## config.mk

```make
export PLATFORM = ihp-sg13g2
export DESIGN_NAME = rv_alu_issue
export DESIGN_NICKNAME = d
export VERILOG_FILES = /design/src/rtl/rv_alu_pkg.sv /design/src/rtl/rv_alu_issue_skid.sv /design/src/rtl/rv_alu_issue.sv
export SDC_FILE = /design/constraint.sdc
export NUM_CORES = 1
export LEC_CHECK = 0
export BUFFER_PORTS_ARGS = -buffer_cell sg13g2_buf_1
export CORE_ASPECT_RATIO = 0.8
export CORE_UTILIZATION = 45
export CTS_BUF_LIST = sg13g2_buf_4 sg13g2_buf_8
export CTS_CLUSTER_SIZE = 5
export DETAILED_ROUTE_END_ITERATION = 10
export GPL_ROUTABILITY_DRIVEN = 0
export PLACE_DENSITY = 0.69
export SETUP_SLACK_MARGIN = 0.02
export SLEW_MARGIN = 30
export SYNTH_ARGS = -nofsm -noshare
export SYNTH_HDL_FRONTEND = slang
export SYNTH_SLANG_ARGS = --single-unit
export TNS_END_PERCENT = 1
```

## constraint.sdc

```tcl
create_clock -name clk -period 3.4 [get_ports clk]
set_clock_uncertainty 0.05 [all_clocks]
set_input_delay 0.34 -clock clk [delete_from_list [all_inputs] [get_ports clk]]
set_output_delay 0.34 -clock clk [all_outputs]
set_load 0.03 [all_outputs]
```

## src/rtl/rv_alu_pkg.sv

```systemverilog
// rv_alu_pkg: ALU select codes, RV32I opcode/funct constants, issue payload struct and funct3-to-select helper
package rv_alu_pkg;
  typedef enum logic [3:0] {
    SEL_ADD  = 4'b0000,
    SEL_SUB  = 4'b0001,
    SEL_XOR  = 4'b0010,
    SEL_OR   = 4'b0011,
    SEL_AND  = 4'b0100,
    SEL_SLT  = 4'b0101,
    SEL_SLTU = 4'b0110,
    SEL_SLL  = 4'b0111,
    SEL_SRL  = 4'b1000,
    SEL_SRA  = 4'b1001,
    SEL_PASS = 4'b1111
  } alu_sel_t;
  localparam logic [6:0] OPC_OP     = 7'b0110011;
  localparam logic [6:0] OPC_OP_IMM = 7'b0010011;
  localparam logic [6:0] OPC_LUI    = 7'b0110111;
  localparam logic [6:0] OPC_AUIPC  = 7'b0010111;
  localparam logic [2:0] F3_ADD  = 3'b000;
  localparam logic [2:0] F3_SLL  = 3'b001;
  localparam logic [2:0] F3_SLT  = 3'b010;
  localparam logic [2:0] F3_SLTU = 3'b011;
  localparam logic [2:0] F3_XOR  = 3'b100;
  localparam logic [2:0] F3_SR   = 3'b101;
  localparam logic [2:0] F3_OR   = 3'b110;
  localparam logic [2:0] F3_AND  = 3'b111;
  localparam logic [6:0] F7_BASE = 7'b0000000;
  localparam logic [6:0] F7_ALT  = 7'b0100000;
  typedef struct packed {
    logic [31:0] op_a;
    logic [31:0] op_b;
    alu_sel_t    alu_sel;
    logic [4:0]  rd;
    logic        rd_we;
    logic        illegal;
  } issue_t;
  localparam issue_t ISSUE_RST = '{op_a: '0, op_b: '0, alu_sel: SEL_PASS, rd: '0, rd_we: 1'b0, illegal: 1'b0};
  function automatic alu_sel_t f3_sel(input logic [2:0] f3, input logic alt);
    case (f3)
      F3_ADD:  return alt ? SEL_SUB : SEL_ADD;
      F3_SLL:  return SEL_SLL;
      F3_SLT:  return SEL_SLT;
      F3_SLTU: return SEL_SLTU;
      F3_XOR:  return SEL_XOR;
      F3_SR:   return alt ? SEL_SRA : SEL_SRL;
      F3_OR:   return SEL_OR;
      default: return SEL_AND;
    endcase
  endfunction
endpackage

```

## src/rtl/rv_alu_issue_skid.sv

```systemverilog
// rv_skid_buffer: 2-entry valid/ready skid buffer; in side (in_valid/in_ready/in_data) -> main entry drives out side (out_valid/out_ready/out_data)
module rv_skid_buffer #(
  parameter int W = 8,
  parameter logic [W-1:0] RST = '0
) (
  input  logic         clk,
  input  logic         rst_n,
  input  logic         in_valid,
  output logic         in_ready,
  input  logic [W-1:0] in_data,
  output logic         out_valid,
  input  logic         out_ready,
  output logic [W-1:0] out_data
);
  logic [W-1:0] skid_d;
  always_ff @(posedge clk or negedge rst_n)
    if (!rst_n) begin
      out_valid <= 1'b0;
      out_data  <= RST;
      in_ready  <= 1'b1;
      skid_d    <= RST;
    end else if (!in_ready) begin
      if (!out_valid || out_ready) begin
        out_valid <= 1'b1;
        out_data  <= skid_d;
        in_ready  <= 1'b1;
      end
    end else if (in_valid && (!out_valid || out_ready)) begin
      out_valid <= 1'b1;
      out_data  <= in_data;
    end else if (in_valid) begin
      skid_d   <= in_data;
      in_ready <= 1'b0;
    end else if (out_ready) begin
      out_valid <= 1'b0;
    end
endmodule

```

## src/rtl/rv_alu_issue.sv

```systemverilog
// rv_alu_issue: RV32I decode/issue; in_valid/in_ready + in_instr/in_pc/in_rs1/in_rs2 -> out_valid/out_ready + op_a/op_b/alu_sel/rd/rd_we/illegal
module rv_alu_issue
  import rv_alu_pkg::*;
#(
  parameter int XLEN    = 32,
  parameter int SHAMT_W = 5
) (
  input  logic            clk,
  input  logic            rst_n,
  input  logic            in_valid,
  output logic            in_ready,
  input  logic [31:0]     in_instr,
  input  logic [XLEN-1:0] in_pc,
  input  logic [XLEN-1:0] in_rs1,
  input  logic [XLEN-1:0] in_rs2,
  output logic            out_valid,
  input  logic            out_ready,
  output logic [XLEN-1:0] op_a,
  output logic [XLEN-1:0] op_b,
  output logic [3:0]      alu_sel,
  output logic [4:0]      rd,
  output logic            rd_we,
  output logic            illegal
);
  issue_t dec, iss;
  function automatic issue_t decode(input logic [31:0] i, pc, rs1, rs2);
    issue_t d;
    logic sh;
    sh = i[14:12] == F3_SLL || i[14:12] == F3_SR;
    d = ISSUE_RST;
    d.rd = i[11:7];
    d.illegal = 1'b1;
    case (i[6:0])
      OPC_OP: begin
        d.op_a    = rs1;
        d.op_b    = sh ? {{(XLEN-SHAMT_W){1'b0}}, rs2[SHAMT_W-1:0]} : rs2;
        d.alu_sel = f3_sel(i[14:12], i[30]);
        d.illegal = !(i[31:25] == F7_BASE || (i[31:25] == F7_ALT && (i[14:12] == F3_ADD || i[14:12] == F3_SR)));
      end
      OPC_OP_IMM: begin
        d.op_a    = rs1;
        d.op_b    = sh ? {{(XLEN-SHAMT_W){1'b0}}, i[20+:SHAMT_W]} : {{20{i[31]}}, i[31:20]};
        d.alu_sel = f3_sel(i[14:12], i[14:12] == F3_SR && i[30]);
        d.illegal = sh && !(i[31:25] == F7_BASE || (i[31:25] == F7_ALT && i[14:12] == F3_SR));
      end
      OPC_LUI: begin
        d.op_a    = {i[31:12], 12'b0};
        d.illegal = 1'b0;
      end
      OPC_AUIPC: begin
        d.op_a    = pc;
        d.op_b    = {i[31:12], 12'b0};
        d.alu_sel = SEL_ADD;
        d.illegal = 1'b0;
      end
      default: ;
    endcase
    if (d.illegal) begin
      d.op_a    = '0;
      d.op_b    = '0;
      d.alu_sel = SEL_PASS;
    end
    d.rd_we = !d.illegal && i[11:7] != 5'd0;
    return d;
  endfunction
  assign dec = decode(in_instr, in_pc, in_rs1, in_rs2);
  rv_skid_buffer #(.W($bits(issue_t)), .RST(ISSUE_RST)) u_skid (
    .clk       (clk),
    .rst_n     (rst_n),
    .in_valid  (in_valid),
    .in_ready  (in_ready),
    .in_data   (dec),
    .out_valid (out_valid),
    .out_ready (out_ready),
    .out_data  (iss)
  );
  assign op_a    = iss.op_a;
  assign op_b    = iss.op_b;
  assign alu_sel = iss.alu_sel;
  assign rd      = iss.rd;
  assign rd_we   = iss.rd_we;
  assign illegal = iss.illegal;
endmodule
```

## ihp-sg13g2_excerpts/config.mk

```make
# Excerpt of ihp-sg13g2/config.mk
# A value set with ?= is a default, which the design's own settings replace.
export DONT_USE_CELLS += \
sg13g2_lgcp_1 \
sg13g2_sighold \
sg13g2_slgcp_1 \
sg13g2_dfrbp_2
export IO_PLACER_V ?= Metal2
export IO_PLACER_H ?= Metal3
export CORE_MARGIN ?= 17.5
export PLACE_DENSITY ?= 0.65
export MIN_ROUTING_LAYER    ?= Metal2
export MAX_ROUTING_LAYER    ?= Metal5
```

## ihp-sg13g2_excerpts/tech.lef

```lef
# Excerpt of ihp-sg13g2/lef/sg13g2_tech.lef
LAYER Metal1
  TYPE ROUTING ;
  DIRECTION HORIZONTAL ;
  PITCH 0.42 ;
  WIDTH 0.16 ;
END Metal1
LAYER Metal2
  TYPE ROUTING ;
  DIRECTION VERTICAL ;
  PITCH 0.48 ;
  WIDTH 0.20 ;
END Metal2
LAYER Metal3
  TYPE ROUTING ;
  DIRECTION HORIZONTAL ;
  PITCH 0.42 ;
  WIDTH 0.20 ;
END Metal3
LAYER Metal4
  TYPE ROUTING ;
  DIRECTION VERTICAL ;
  PITCH 0.48 ;
  WIDTH 0.20 ;
END Metal4
LAYER Metal5
  TYPE ROUTING ;
  DIRECTION HORIZONTAL ;
  PITCH 0.42 ;
  WIDTH 0.20 ;
END Metal5
# Excerpt of ihp-sg13g2/lef/sg13g2_stdcell.lef
SITE CoreSite
  CLASS CORE ;
  SIZE 0.48 BY 3.78 ;
END CoreSite
```

## ihp-sg13g2_excerpts/setRC.tcl

```tcl
# Excerpt of ihp-sg13g2/setRC.tcl
# Resistance in kohm and capacitance in pF, per um of wire. Final timing uses extracted values instead.
set_layer_rc -layer Metal2 -resistance 2.53519E-03 -capacitance 1.69121E-04
set_layer_rc -layer Metal3 -resistance 1.54329E-03 -capacitance 1.82832E-04
set_layer_rc -layer Metal4 -resistance 6.31424E-04 -capacitance 1.66454E-04
set_layer_rc -layer Metal5 -resistance 6.84051E-04 -capacitance 8.57431E-05
set_wire_rc -signal -resistance 2.07259E-03 -capacitance 1.73072E-04
set_wire_rc -clock -resistance 2.48603E-03 -capacitance 1.44812E-04
```

## ihp-sg13g2_excerpts/cells.lib

```liberty
/* Excerpt of the cell library that the flow read, with its values unchanged. Cells: for some kinds
   of gate, the type with the most instances after synthesis of the first run. Some cells of the
   worst setup path after layout of the first run are included. Delay tables are given for some arcs
   of that path. Where several tables fit an arc's edges, the slowest sets its delay; tables that
   set no delay on this path are left out. Everything else is left out. */
/* ihp-sg13g2/lib/sg13g2_stdcell_typ_1p20V_25C.lib */
library (sg13g2_stdcell_typ_1p20V_25C) {
  delay_model : table_lookup;
  capacitive_load_unit (1,pf);
  leakage_power_unit : "1pW";
  time_unit : "1ns";
  voltage_unit : "1V";
  nom_temperature : 25;
  nom_voltage : 1.2;
  operating_conditions (sg13g2_stdcell_typ_1p20V_25C) {
    process : 1;
    temperature : 25;
    voltage : 1.2;
  }
  lu_table_template (TIMING_DELAY_7x7ds1) {
    variable_1 : input_net_transition;
    variable_2 : total_output_net_capacitance;
  }
  cell (sg13g2_a21oi_1) {
    area : 9.072;
    cell_leakage_power : 114.477;
    pin (Y) {
      direction : "output";
      function : "!((A1*A2)+B1)";
    }
    pin (A1) {
      direction : "input";
      capacitance : 0.00301392;
    }
    pin (A2) {
      direction : "input";
      capacitance : 0.00304949;
    }
    pin (B1) {
      direction : "input";
      capacitance : 0.00287829;
    }
  }
  cell (sg13g2_dfrbpq_1) {
    area : 48.9888;
    cell_leakage_power : 510.516;
    pin (Q) {
      direction : "output";
      function : "IQ";
    }
    pin (CLK) {
      direction : "input";
      capacitance : 0.00276968;
    }
    pin (D) {
      direction : "input";
      capacitance : 0.00141962;
    }
    pin (RESET_B) {
      direction : "input";
      capacitance : 0.00508666;
    }
    ff (IQ,IQN) {
      clear : "RESET_B'";
      clocked_on : "CLK";
      next_state : "D";
    }
  }
  cell (sg13g2_nand3_1) {
    area : 9.072;
    cell_leakage_power : 87.1848;
    pin (Y) {
      direction : "output";
      function : "!(A*B*C)";
      timing () {
        related_pin : "B";
        timing_sense : negative_unate;
        timing_type : combinational;
        cell_fall (TIMING_DELAY_7x7ds1) {
          index_1 ("0.0186, 0.0966, 0.174, 0.3294, 0.6408, 1.263, 2.5074");
          index_2 ("0.001, 0.0234, 0.039, 0.0648, 0.108, 0.18, 0.3");
          values ( \
            "0.0533148, 0.188643, 0.281644, 0.435409, 0.692412, 1.12095, 1.83511", \
            "0.0793009, 0.223065, 0.316535, 0.470481, 0.727995, 1.15692, 1.87092", \
            "0.0964369, 0.254611, 0.349713, 0.504202, 0.761771, 1.19054, 1.9057", \
            "0.119542, 0.308527, 0.411013, 0.569884, 0.82877, 1.25777, 1.97299", \
            "0.151558, 0.395689, 0.514605, 0.689952, 0.960926, 1.39386, 2.10871", \
            "0.19783, 0.52577, 0.675432, 0.886294, 1.19177, 1.65365, 2.38264", \
            "0.268195, 0.709684, 0.911292, 1.18024, 1.55747, 2.09096, 2.88425" \
          );
        }
      }
    }
    pin (A) {
      direction : "input";
      capacitance : 0.00287977;
    }
    pin (B) {
      direction : "input";
      capacitance : 0.00300949;
    }
    pin (C) {
      direction : "input";
      capacitance : 0.00297917;
    }
  }
  cell (sg13g2_nor3_1) {
    area : 9.072;
    pin (Y) {
      direction : "output";
      function : "!(A+B+C)";
      timing () {
        related_pin : "B";
        timing_sense : negative_unate;
        timing_type : combinational;
        cell_rise (TIMING_DELAY_7x7ds1) {
          index_1 ("0.0186, 0.0966, 0.174, 0.3294, 0.6408, 1.263, 2.5074");
          index_2 ("0.001, 0.0234, 0.039, 0.0648, 0.108, 0.18, 0.3");
          values ( \
            "0.0713288, 0.270165, 0.406929, 0.632144, 1.00944, 1.63824, 2.68612", \
            "0.0964829, 0.298894, 0.436026, 0.66196, 1.03993, 1.66866, 2.71678", \
            "0.112423, 0.325133, 0.462346, 0.688677, 1.06671, 1.69619, 2.74478", \
            "0.133441, 0.375226, 0.51581, 0.743072, 1.12124, 1.75103, 2.80035", \
            "0.161297, 0.45986, 0.614888, 0.851935, 1.23404, 1.86441, 2.91316", \
            "0.203621, 0.587076, 0.772111, 1.03961, 1.44614, 2.08793, 3.13766", \
            "0.268895, 0.768212, 1.00489, 1.33168, 1.80298, 2.50073, 3.58586" \
          );
        }
      }
    }
    pin (A) {
      direction : "input";
      capacitance : 0.00301098;
    }
    pin (B) {
      direction : "input";
      capacitance : 0.00302226;
    }
    pin (C) {
      direction : "input";
      capacitance : 0.00289876;
    }
  }
  cell (sg13g2_o21ai_1) {
    area : 9.072;
    pin (Y) {
      direction : "output";
      function : "!((A1+A2)*B1)";
      timing () {
        related_pin : "B1";
        timing_sense : negative_unate;
        timing_type : combinational;
        when : "(!A1 * A2)";
        cell_rise (TIMING_DELAY_7x7ds1) {
          index_1 ("0.0186, 0.0966, 0.174, 0.3294, 0.6408, 1.263, 2.5074");
          index_2 ("0.001, 0.0234, 0.039, 0.0648, 0.108, 0.18, 0.3");
          values ( \
            "0.0262113, 0.103863, 0.156151, 0.242507, 0.386914, 0.627693, 1.0289", \
            "0.049992, 0.147256, 0.200681, 0.287231, 0.43188, 0.672791, 1.0747", \
            "0.0625123, 0.18345, 0.241251, 0.329751, 0.474512, 0.715363, 1.11694", \
            "0.0802571, 0.241576, 0.311932, 0.411152, 0.56194, 0.803997, 1.20556", \
            "0.103777, 0.328262, 0.421662, 0.547293, 0.722422, 0.979961, 1.38616", \
            "0.13537, 0.446501, 0.576663, 0.744918, 0.972709, 1.28196, 1.72688", \
            "0.176977, 0.604649, 0.788552, 1.02673, 1.33513, 1.7471, 2.29607" \
          );
        }
      }
    }
    pin (A1) {
      direction : "input";
      capacitance : 0.00337155;
    }
    pin (A2) {
      direction : "input";
      capacitance : 0.0033406;
    }
    pin (B1) {
      direction : "input";
      capacitance : 0.00320963;
    }
  }
}
```

## The excerpt's cells in the synthesized netlist of the first run

Cells by type:

| library cell | count | area of all instances (um^2) |
|---|---|---|
| nand3_1 | 162 | 1,469.7 |
| dfrbpq_1 | 152 | 7,446.3 |
| a21oi_1 | 75 | 680.4 |
| o21ai_1 | 72 | 653.2 |
| nor3_1 | 20 | 181.4 |
| types not in the excerpt (28) | 489 | 4,699.7 |
| all cells | 970 | 15,130.7 |

## Slew, load and delay along the final worst setup path of the first run

With extracted wires. A load is pins plus wire; the timer also models wire resistance, so a delay can differ from the table's value at that load.

- Path type: input-to-reg
- Arrival at the input port: 0.3400 ns

Arc by arc:

| library cell | pins | edges | wire delay to the input (ns) | input transition (ns) | fanout | load (pF) | cell delay (ns) | output arrival (ns) |
|---|---|---|---|---|---|---|---|---|
| buf_1 | A to X | fall to fall | 0.0000 | 0.0001 | 2 | 0.0136 | 0.0755 | 0.4156 |
| inv_2 | A to Y | fall to rise | 0.0003 | 0.0499 | 7 | 0.0405 | 0.0898 | 0.5056 |
| buf_1 | A to X | rise to rise | 0.0011 | 0.0934 | 8 | 0.0337 | 0.1765 | 0.6832 |
| a221oi_1 | A1 to Y | rise to fall | 0.0002 | 0.1429 | 2 | 0.0074 | 0.1345 | 0.8179 |
| nor3_1 | B to Y | fall to rise | 0.0001 | 0.1141 | 7 | 0.0368 | 0.4226 | 1.2406 |
| buf_1 | A to X | rise to rise | 0.0007 | 0.4860 | 7 | 0.0335 | 0.2536 | 1.4948 |
| buf_1 | A to X | rise to rise | 0.0007 | 0.1444 | 7 | 0.0280 | 0.1751 | 1.6706 |
| buf_1 | A to X | rise to rise | 0.0003 | 0.1204 | 8 | 0.0368 | 0.1930 | 1.8639 |
| nand3_1 | B to Y | rise to fall | 0.0004 | 0.1555 | 1 | 0.0040 | 0.1129 | 1.9772 |
| o21ai_1 | B1 to Y | fall to rise | 0.0000 | 0.0747 | 1 | 0.0035 | 0.0534 | 2.0306 |

- Arrival: 2.0306 ns
- Data required time: 3.5146 ns
- Path slack: 1.4840 ns

==> summary.txt, run 1 <==
Routing
  – Pre-antenna DRT Iters: 5
  – Via density: between 6 and 7
  – Drt drc: 0
  – Metal2 WL: 18800 microns
  – Routed Antenna Nets: 0
  – Total number of vias: 7899
  – DRT iter0 DRCs: 427
  – Metal3 wire len: between 15000 and 20000 microns
  – Wirelength per Cell: roughly 29 microns
  – Final WL: between 30000 and 40000 microns
  – Metal4 WL: approximately 1200 microns

Synthesis
  – Synth area leader: dfrbpq_1
  – Syn avg cell area: ~16 sq um
  – Syn Inst Count: 970
  – Predominant post-synthesis flop cell: dfrbpq_1
  – Mapped Area: approximately 15000 sq um
  – Most frequent cell after synthesis: nand3_1
  – Post-synthesis sequential area ratio: 0.492
  – Post-Syn Nets: 1102
  – Post-synth cell types: 33
  – Syn. warnings: 1
  – Top cells by area, synth: dfrbpq_1 49%, nand3_1 9.7%, a21o_1 5.0%
  – Yosys reg bits: 152
  – Top cell type's share of synthesized area: 0.492
  – Top post-synthesis cells by count: 162 x nand3_1, 152 x dfrbpq_1, 80 x nand2_1

Critical path
  – Data arrival, critical path: about 2000 ps
  – CP Buf/Inv Count: 6
  – Slowest-stage cell, CP: nor3_1
  – Crit path max-delay family: buffers and inverters
  – Worst R2R Path Depth: 9
  – Crit path kind: in -> reg
  – Levels on crit path: 10
  – CP Capture Type: register
  – Worst setup path endpoint: u_skid.skid_d[46]
  – Worst r2r dst: u_skid.out_data[43]
  – Worst R2R Start: u_skid.out_valid
  – Critical-path cell list: buf_1 > inv_2 > buf_1 > a221oi_1 > nor3_1 > buf_1 > buf_1 > buf_1 > nand3_1 > o21ai_1
  – Flop-to-flop setup slack: 1590 ps
  – Worst-path fanout max: 8
  – CP startpoint: in_instr[5]
  – Max incr delay on CP: roughly 420 ps
  – Most used cell, CP: buf_1
  – Data required time at the worst endpoint: around 3500 ps
  – Crit path launch type: input pin

Global routing
  – Number of global-route vias before repair: between 8000 and 9000
  – Total GRT Usage: 0.103
  – Antenna violations before repair: 0
  – Total gr overflow: 0
  – Global-route wire length before repair: ~56000 microns
  – Largest net degree at the start of global routing: 17

Clocking
  – H-Tree Depth: 5
  – # hold bufs at CTS: 0
  – Root Driver: buf_8
  – Clock-pin slew on the worst setup and hold paths: about 20 ps
  – # clock sinks: roughly 150
  – Postcts setup bufs: 0
  – Worst-Skew Late Latency: 300 ps
  – Post_cts resized: 0
  – CTS Buf Count: slightly below 50
  – CTS max path bufs: 3
  – CTS tree: built

STA
  – Fin crit share: 0.564
  – Worst slew margin: 0.806
  – Fmax: 522 MHz
  – Period minus WS final: between 1500 and 2000 ps
  – Max-fanout violation count: 1
  – Endpoints failing hold: 0
  – Setup Viol. Count Final: 0
  – Max Slew Vio Count: 0
  – Unrepaired setup endpoints after global routing: no
  – Setup TNS: 0 ps
  – Worst-Margin Slew: around 490 ps

Floorplan
  – Core Area: approximately 33000 sq um
  – IO Count: approximately 210
  – Die height: about 200 microns
  – Die width: around 240 microns
  – Tap cells: 0
  – Die area: about 48000 sq um
  – Initial core utilization: 0.455
  – Row Count: 43

Layout
  – Fin nets: between 1000 and 1500
  – Number of fill cells: between 1500 and 2000
  – Share of layout cells above drive strength 1: 0.0460
  – Number of diodes: 0
  – Non-Filler Instances: ~1300
  – Multi-input gate area: between 6000 and 7000 sq um
  – Area Overhead vs Synth: 18.0%
  – Register area: 7450 sq um

Placement
  – # port buffers: 208
  – HPWL after DPL: around 30000 microns
  – Dpl cells: roughly 1200

Power
  – Combinational share of power: 0.096
  – Pleak: approximately 1000 nW
  – Worst IR drop on VDD: approximately 4200 uV
  – Clock share of power: 0.350
  – Pint: approximately 3.7 mW
  – Tot Pwr: about 4.6 mW
  – Net switching power: a little under 0.9 mW
  – Pwr Density: 258 nW/um^2
  – Sequential cell fraction of total power: 0.554
  – Switching Fraction: 0.191

Outcome
  – Status: complete, but fails checks
  – Failing checks: fanout limit

Min path
  – Worst hold path class: in -> reg

Job
  – Max Cap Viol: 0
==> layer usage <==
layer,GRT usage,share of wire
Metal2,0.249,0.51
Metal3,0.170,0.46
Metal5,0,0.0014
Metal4,0.000560,0.033
==> flip-flops by register name, summed over array words and instances (netlist names) <==
name              cells
u_skid.in_ready       1
u_skid.out_data      75
u_skid.out_valid      1
u_skid.skid_d        75
==> how the worst min path moves through the flow <==
stage / cells past startpoint / slack (ps) / from / to
floorplan: 2 / 210 / u_skid.skid_d[2] / u_skid.skid_d[2]
global placement: 2 / 220 / u_skid.skid_d[11] / u_skid.skid_d[11]
detailed placement: 2 / 230 / u_skid.skid_d[8] / u_skid.skid_d[8]
CTS: 2 / 190 / in_instr[9] / u_skid.skid_d[4]
global route: 2 / 180 / in_instr[9] / u_skid.skid_d[4]
finish: 2 / 210 / in_instr[9] / u_skid.skid_d[4]
==> cell families after synthesis <==
group / count (synthesis) / synth area share
and+or+nand+nor: 399 / 0.237
AOI/OAI and AO/OA: 250 / 0.171
buffers and inverters: 162 / 0.0923
DFF: 152 / 0.492
muxes: 5 / 0.00600
xor gates and xnor gates: 2 / 0.00192
==> final cells by class <==
class                           instances  area share
Sequential cell                       152       0.417
Clock buffer                           49      0.0647
Clock inverter                          8     0.00244
Inverter                               69      0.0212
Multi-Input combinational cell        656       0.352
Timing Repair Buffer                  350       0.142
==> stage by stage <==
stage | area [sq um] | util | hold WS (ps) | worst slack [ps]
after floorplan | 15100 | - | 211 | 2030
after global placement | 16700 | 0.501 | 221 | 1310
after detailed placement | 16700 | 0.501 | 227 | 1210
after CTS | 17900 | 0.537 | 187 | 1520
after global routing | 17900 | 0.537 | 175 | 1330
final | 17900 | 0.537 | 210 | 1480
==> power by group through the flow <==
stage / combinational (mW) / clock, mW / sequential, mW
2_1_floorplan: 0.215 / 0 / 2.61
3_3_place_gp: 0.439 / 0 / 2.57
3_5_place_dp: 0.441 / 0 / 2.57
4_1_cts: 0.444 / 1.62 / 2.55
5_1_grt: 0.487 / 1.71 / 2.55
6_report: 0.442 / 1.61 / 2.55
==> placed cells by master, fill, tap and decap left out, drive strengths merged, types with 5 or more instances in the layout <==
cell type	count
buf	399
nand3	162
dfrbpq	152
nand2	81
inv	77
a21oi	77
o21ai	72
a21o	59
a22oi	38
nor2	31
and2	28
nor2b	28
nor3	20
or3	18
nand2b	10
or4	8
mux2	5
(Power assumes the default switching activity.)
==> inputs of run 2 (changes only) <==
==> constraint.sdc (replaced) <==
create_clock -name clk -period 1.9 [get_ports clk]
set_clock_uncertainty 0.05 [all_clocks]
set_input_delay 0.19 -clock clk [delete_from_list [all_inputs] [get_ports clk]]
set_output_delay 0.19 -clock clk [all_outputs]
set_load 0.03 [all_outputs]
==> run 2 against run 1 <==
Net effect:
- the run still ends with fanout limit unresolved
- first-iteration DRC count rose by 1.9%
- wire length grew 2.1%
- combinational power grew 83%
- cell area grew 1.4%
- worst setup slack got worse by 1100 ps
- clock power rose by 81%
- utilization grew 0.74 points
- critical path depth is 4 lower
- global-route usage is 0.16 points higher
- non-clock buffer count increased by 22
- highest routed layer is now Metal4
==> summary.txt, run 2 (synthesized netlist as in run 1, its figures left out) <==
STA
  – Fin crit share: 0.776
  – Max Slew Vio Count: 0
  – Endpoints failing hold: 0
  – Period minus WS final: 1470 ps
  – Worst slew margin: 0.853
  – Setup TNS: 0 ps
  – Unrepaired setup endpoints after global routing: no
  – Setup Viol. Count Final: 0
  – Fmax: a little under 700 MHz
  – Max-fanout violation count: 1
  – Worst-Margin Slew: approximately 370 ps

Global routing
  – Global-route wire length before repair: 57100 microns
  – GR Util Metal3: 0.175
  – Metal4 Use GR: 0.00215
  – Busiest grt layer: Metal2
  – Largest net degree at the start of global routing: 17
  – Number of global-route vias before repair: 8367
  – GRT Metal2 Usage: 0.248
  – Antenna violations before repair: 0
  – Total GRT Usage: 0.104
  – Total gr overflow: 0

Power
  – Worst IR drop on VDD: between 5000 and 6000 uV
  – Pleak: about 1000 nW
  – Pwr Density: approximately 460 nW/um^2

Clocking
  – Post_cts resized: 0
  – # hold bufs at CTS: 0
  – CTS tree: built
  – Worst-Skew Late Latency: 300 ps
  – CTS max path bufs: 3
  – Root Driver: buf_8
  – Clock-pin slew on the worst setup and hold paths: 30 ps
  – H-Tree Depth: 5
  – # clock sinks: 152
  – Postcts setup bufs: 0
  – CTS Buf Count: 49

Critical path
  – CP Capture Type: register
  – Most used cell, CP: buf_1
  – Crit path max-delay family: buffers and inverters
  – Levels on crit path: 6
  – Worst R2R Start: u_skid.in_ready
  – Data arrival, critical path: 1600 ps
  – Worst r2r dst: u_skid.out_data[52]
  – Worst setup path endpoint: u_skid.out_data[52]
  – Worst R2R Path Depth: 6
  – Data required time at the worst endpoint: approximately 2000 ps
  – Crit path kind: reg -> reg
  – Critical-path cell list: buf_1 > buf_1 > buf_1 > buf_1 > nand3_1 > nand3_1
  – CP startpoint: u_skid.in_ready
  – Crit path launch type: register
  – Slowest-stage cell, CP: dfrbpq_1
  – Worst-path fanout max: 8
  – Flop-to-flop setup slack: roughly 430 ps
  – CP Buf/Inv Count: 4
  – Max incr delay on CP: around 290 ps

Outcome
  – Failing checks: fanout limit
  – Status: complete, but fails checks

Floorplan
  – Die width: 240 microns
  – Core Area: 33200 sq um
  – Row Count: 43
  – IO Count: ~210
  – Die area: about 48000 sq um
  – Tap cells: 0
  – Initial core utilization: 0.455
  – Die height: approximately 200 microns

Layout
  – Top flop regs: u_skid.out_data (75), u_skid.skid_d (75)
  – Number of diodes: 0
  – Fin nets: 1432
  – Most common cell after layout, fill and taps aside: buf_1
  – Commonest cells after routing, fill and taps aside: 348 x buf_1, 162 x nand3_1, 152 x dfrbpq_1
  – Non-Filler Instances: 1306
  – Number of fill cells: 1955
  – Register area: ~7400 sq um
  – Area Overhead vs Synth: 19.6%
  – Multi-input gate area: 6290 sq um
  – Share of layout cells above drive strength 1: 0.0636

Min path
  – Worst hold path class: in -> reg
  – Hold_sp: in_instr[9]
  – Worst Hold Path Cells: 2

Routing
  – Via density: 6.14
  – Pre-antenna DRT Iters: 4
  – Total number of vias: about 8000
  – Wirelength per Cell: approximately 29 microns
  – Drt drc: 0
  – DRT iter0 DRCs: 435
  – Final WL: ~38000 microns
  – Routed Antenna Nets: 0

Placement
  – HPWL after DPL: roughly 30000 microns
  – # port buffers: ~210
  – Dpl cells: 1249

Job
  – Max Cap Viol: 0
## run 2: report_power, final
| part | internal [mW] | switching [mW] | total (mW) |
|---|---|---|---|
| Combinational | 0.264 | 0.547 | 0.811 |
| Sequential | 4.51 | 0.0504 | 4.57 |
| Clock | 1.90 | 1.01 | 2.91 |
## run 2: worst reg2reg max path: stages (launching register included)
cell and delay, ps:
dfrbpq_1 290, buf_1 220, buf_1 200, buf_1 190, buf_1 210, nand3_1 110, nand3_1 70
## run 2: per-layer routing
layer   routed length (microns)  part of all wire
Metal4                      923             0.024
Metal5                        0                 0
Metal3                    17700              0.47
Metal2                    19300              0.51
## run 2: layout make-up
| cell class | count | area share |
|---|---|---|
| multi-input cells | 656 | 0.347 |
| inverters | 69 | 0.0210 |
| flip-flops and latches | 152 | 0.411 |
| clock inverters | 8 | 0.00241 |
| repair buffers | 372 | 0.154 |
| clock buffers | 49 | 0.0639 |
## run 2: how the worst min path moves through the flow
stage / to / slack [ps]
finish: u_skid.skid_d[4] / 60
global route: u_skid.skid_d[4] / 40
CTS: u_skid.skid_d[4] / 40
detailed placement: u_skid.skid_d[17] / 230
global placement: u_skid.skid_d[10] / 220
floorplan: u_skid.skid_d[2] / 210
## run 2: through the flow
step	utilization	worst slack (ps)	hold slack, ps	power [mW]	area [sq um]
after floorplan	-	684	211	5.06	15100
after global placement	0.509	253	224	5.40	16900
after detailed placement	0.509	196	227	5.41	16900
after CTS	0.545	460	43.3	8.31	18100
after global routing	0.545	291	36.4	8.54	18100
final	0.545	425	64.9	8.29	18100
==> inputs of run 3 (changes only) <==
--- a/config.mk
+++ b/config.mk
@@ -5,6 +5,7 @@
 export SDC_FILE = /design/constraint.sdc
 export NUM_CORES = 1
 export LEC_CHECK = 0
+export ABC_AREA = 1
 export BUFFER_PORTS_ARGS = -buffer_cell sg13g2_buf_1
 export CORE_ASPECT_RATIO = 0.8
 export CORE_UTILIZATION = 45
==> constraint.sdc (replaced) <==
create_clock -name clk -period 1.4 [get_ports clk]
set_clock_uncertainty 0.05 [all_clocks]
set_input_delay 0.14 -clock clk [delete_from_list [all_inputs] [get_ports clk]]
set_output_delay 0.14 -clock clk [all_outputs]
set_load 0.03 [all_outputs]
==> run 3 against run 2 <==
Net effect:
- combinational power is 110% higher
- area after synthesis grew 0.13%
- the run still ends with fanout limit unresolved
- synthesized cell count rose by 6.3%
- highest routed layer unchanged
- critical path type is now in -> reg
- via count about the same
- wire length fell by 0.37%
- worst setup slack lost 320 ps
- clock power increased by 36%
- worst hold slack got worse by 44 ps
- non-clock buffer count rose by 19
==> summary.txt, run 3 <==
Critical path
  – Slowest-stage cell, CP: dlygate4sd3_1
  – Flop-to-flop setup slack: between 100 and 150 ps
  – Data arrival, critical path: approximately 1400 ps
  – Worst-path fanout max: 7
  – Max incr delay on CP: between 300 and 400 ps
  – Critical-path cell list: dlygate4sd3_1 > buf_1 > inv_1 > a21oi_1 > inv_1 > buf_1 > buf_1 > nand2_1 > o21ai_1
  – Worst R2R Path Depth: 7
  – CP Buf/Inv Count: 6
  – CP Capture Type: register
  – CP startpoint: in_valid
  – Worst r2r dst: u_skid.out_data[60]
  – Worst R2R Start: u_skid.in_ready
  – Crit path launch type: input pin
  – Crit path kind: in -> reg
  – Most used cell, CP: buf_1
  – Crit path max-delay family: buffers and inverters
  – Data required time at the worst endpoint: 1520 ps

Synthesis
  – Top cell type's share of synthesized area: 0.491
  – Top post-synthesis cells by count: 256 x nand2_1, 152 x dfrbpq_1, 107 x o21ai_1
  – Post-synth cell types: 27
  – Top cells by area, synth: dfrbpq_1 49%, nand2_1 12%, o21ai_1 6.4%
  – Predominant post-synthesis flop cell: dfrbpq_1
  – Syn Inst Count: a little over 1000
  – Post-Syn Nets: approximately 1200
  – Most frequent cell after synthesis: nand2_1
  – Post-synthesis sequential area ratio: 0.491
  – Syn avg cell area: ~15 sq um
  – Mapped Area: between 15000 and 20000 sq um
  – Synth area leader: dfrbpq_1
  – Yosys reg bits: between 150 and 200
  – Syn. warnings: 1

Power
  – Sequential cell fraction of total power: 0.550
  – Pint: 9.87 mW
  – Tot Pwr: between 10 and 15 mW
  – Net switching power: ~2.7 mW
  – Pwr Density: between 600 and 700 nW/um^2
  – Switching Fraction: 0.216
  – Pleak: around 1000 nW
  – Clock share of power: 0.316
  – Worst IR drop on VDD: ~9500 uV
  – Combinational share of power: 0.135

Min path
  – Worst hold path class: in -> reg
  – Hold_sp: in_instr[10]
  – Worst Hold Path Cells: 3
  – Hold EP: u_skid.skid_d[5]

Routing
  – Routed Antenna Nets: 0
  – Drt drc: 0
  – Wirelength per Cell: between 20 and 30 microns
  – Via density: roughly 5.7
  – Metal2 WL: ~19000 microns
  – Total number of vias: between 8000 and 9000
  – Metal3 wire len: 18400 microns
  – Final WL: between 30000 and 40000 microns
  – Metal4 WL: approximately 890 microns
  – DRT iter0 DRCs: 360
  – Pre-antenna DRT Iters: 4

STA
  – Setup TNS: 0 ps
  – Max-fanout violation count: 1
  – Fin crit share: 0.922
  – Fmax: between 700 and 800 MHz
  – Worst slew margin: 0.893
  – Max Slew Vio Count: 0
  – Unrepaired setup endpoints after global routing: no
  – Setup Viol. Count Final: 0
  – Endpoints failing hold: 0
  – Period minus WS final: 1290 ps
  – Worst-Margin Slew: about 270 ps

Global routing
  – Largest net degree at the start of global routing: 17
  – Global-route wire length before repair: 57900 microns
  – Antenna violations before repair: 0
  – Total GRT Usage: 0.106
  – Number of global-route vias before repair: 8471
  – Total gr overflow: 0

Layout
  – Core Util, Final: 0.569
  – Number of diodes: 0
  – Top flop regs: u_skid.out_data (75), u_skid.skid_d (75)
  – Register area: 7450 sq um
  – Most common cell after layout, fill and taps aside: buf_1
  – Commonest cells after routing, fill and taps aside: 321 x buf_1, 256 x nand2_1, 152 x dfrbpq_1
  – Share of layout cells above drive strength 1: 0.122
  – Number of fill cells: roughly 1900
  – Fin nets: 1526
  – Area Overhead vs Synth: 24.8%
  – Multi-input gate area: approximately 6400 sq um

Floorplan
  – IO Count: approximately 210
  – Die height: ~200 microns
  – Initial core utilization: 0.456
  – Die area: 47800 sq um
  – Tap cells: 0
  – Core Area: approximately 33000 sq um
  – Die width: 240 microns
  – Row Count: 43

Placement
  – HPWL after DPL: 30600 microns
  – # port buffers: between 200 and 250

Clocking
  – CTS max path bufs: 3
  – Root Driver: buf_8
  – CTS tree: built
  – # clock sinks: 152
  – Worst-Skew Late Latency: a little over 300 ps
  – Clock-pin slew on the worst setup and hold paths: 30 ps
  – CTS Buf Count: ~50
  – Postcts setup bufs: 0
  – H-Tree Depth: 5

Outcome
  – Status: complete, but fails checks
  – Failing checks: fanout limit

Job
  – Max Cap Viol: 0
## run 3: worst max-delay path by stage
stage / cells past startpoint / slack [ps] / endpoint
after floorplan: 12 / 170 / u_skid.out_data[65]
after global placement: 14 / 3 / u_skid.out_data[30]
after detailed placement: 12 / -30 / u_skid.skid_d[61]
after CTS: 9 / 50 / u_skid.skid_d[2]
after global routing: 9 / 20 / u_skid.skid_d[69]
final: 9 / 110 / u_skid.out_data[60]
## run 3: worst register-to-register path, stage by stage, from the launching register on
cell and delay (ps):
dfrbpq_1 180, inv_1 130, a21oi_1 140, inv_1 100, buf_1 170, buf_1 210, nand2_1 90, o21ai_1 50
## run 3: final cells by class
type,instances,area share
Sequential cell,152,0.394
Multi-Input combinational cell,733,0.341
Timing Repair Buffer,391,0.182
Clock buffer,49,0.0611
Inverter,67,0.0201
Clock inverter,8,0.00230
## run 3: kinds of logic (layout without fill, tap and decap cells)
group,Yosys count,after routing,synth area share
AOI/OAI and AO/OA,241,241,0.152
xor gates and xnor gates,1,1,0.000958
buffers and inverters,146,515,0.0837
DFF,152,152,0.491
muxes,16,16,0.0192
and+or+nand+nor,475,475,0.253
## run 3: metal layers
metal | track usage | up-vias | part of all wire
Metal2 | 0.242 | 3653 | 0.49
Metal3 | 0.185 | 121 | 0.49
Metal4 | 0.00326 | 0 | 0.024
Metal5 | 0 | - | 0
Metal1 | - | 4237 | -
## run 3: repair_timing
item                       in CTS  in global routing
hold endpoints to repair        5                  0
setup endpoints to repair       0                 29
hold buffers                    5                  0
gates resized for setup         0                  3
## run 3: power by group through the flow
| stage | registers, mW | logic, mW | clock network [mW] |
|---|---|---|---|
| CTS | 6.92 | 1.71 | 3.98 |
| floorplan | 7.21 | 0.701 | 0 |
| detailed placement | 6.96 | 1.69 | 0 |
| finish | 6.92 | 1.69 | 3.97 |
| global placement | 6.95 | 1.66 | 0 |
| global route | 6.96 | 1.86 | 4.20 |
## run 3: metrics by stage
step | hold WS [ps] | cells | setup WS, ps | area, sq um
5_1_grt | 4.71 | 1400 | 22.9 | 18900
3_5_place_dp | 232 | 1338 | -29.2 | 17600
3_3_place_gp | 226 | 1338 | 2.66 | 17600
6_report | 20.4 | 1400 | 109 | 18900
2_1_floorplan | 187 | 1031 | 174 | 15200
4_1_cts | 0.502 | 1400 | 47.0 | 18900
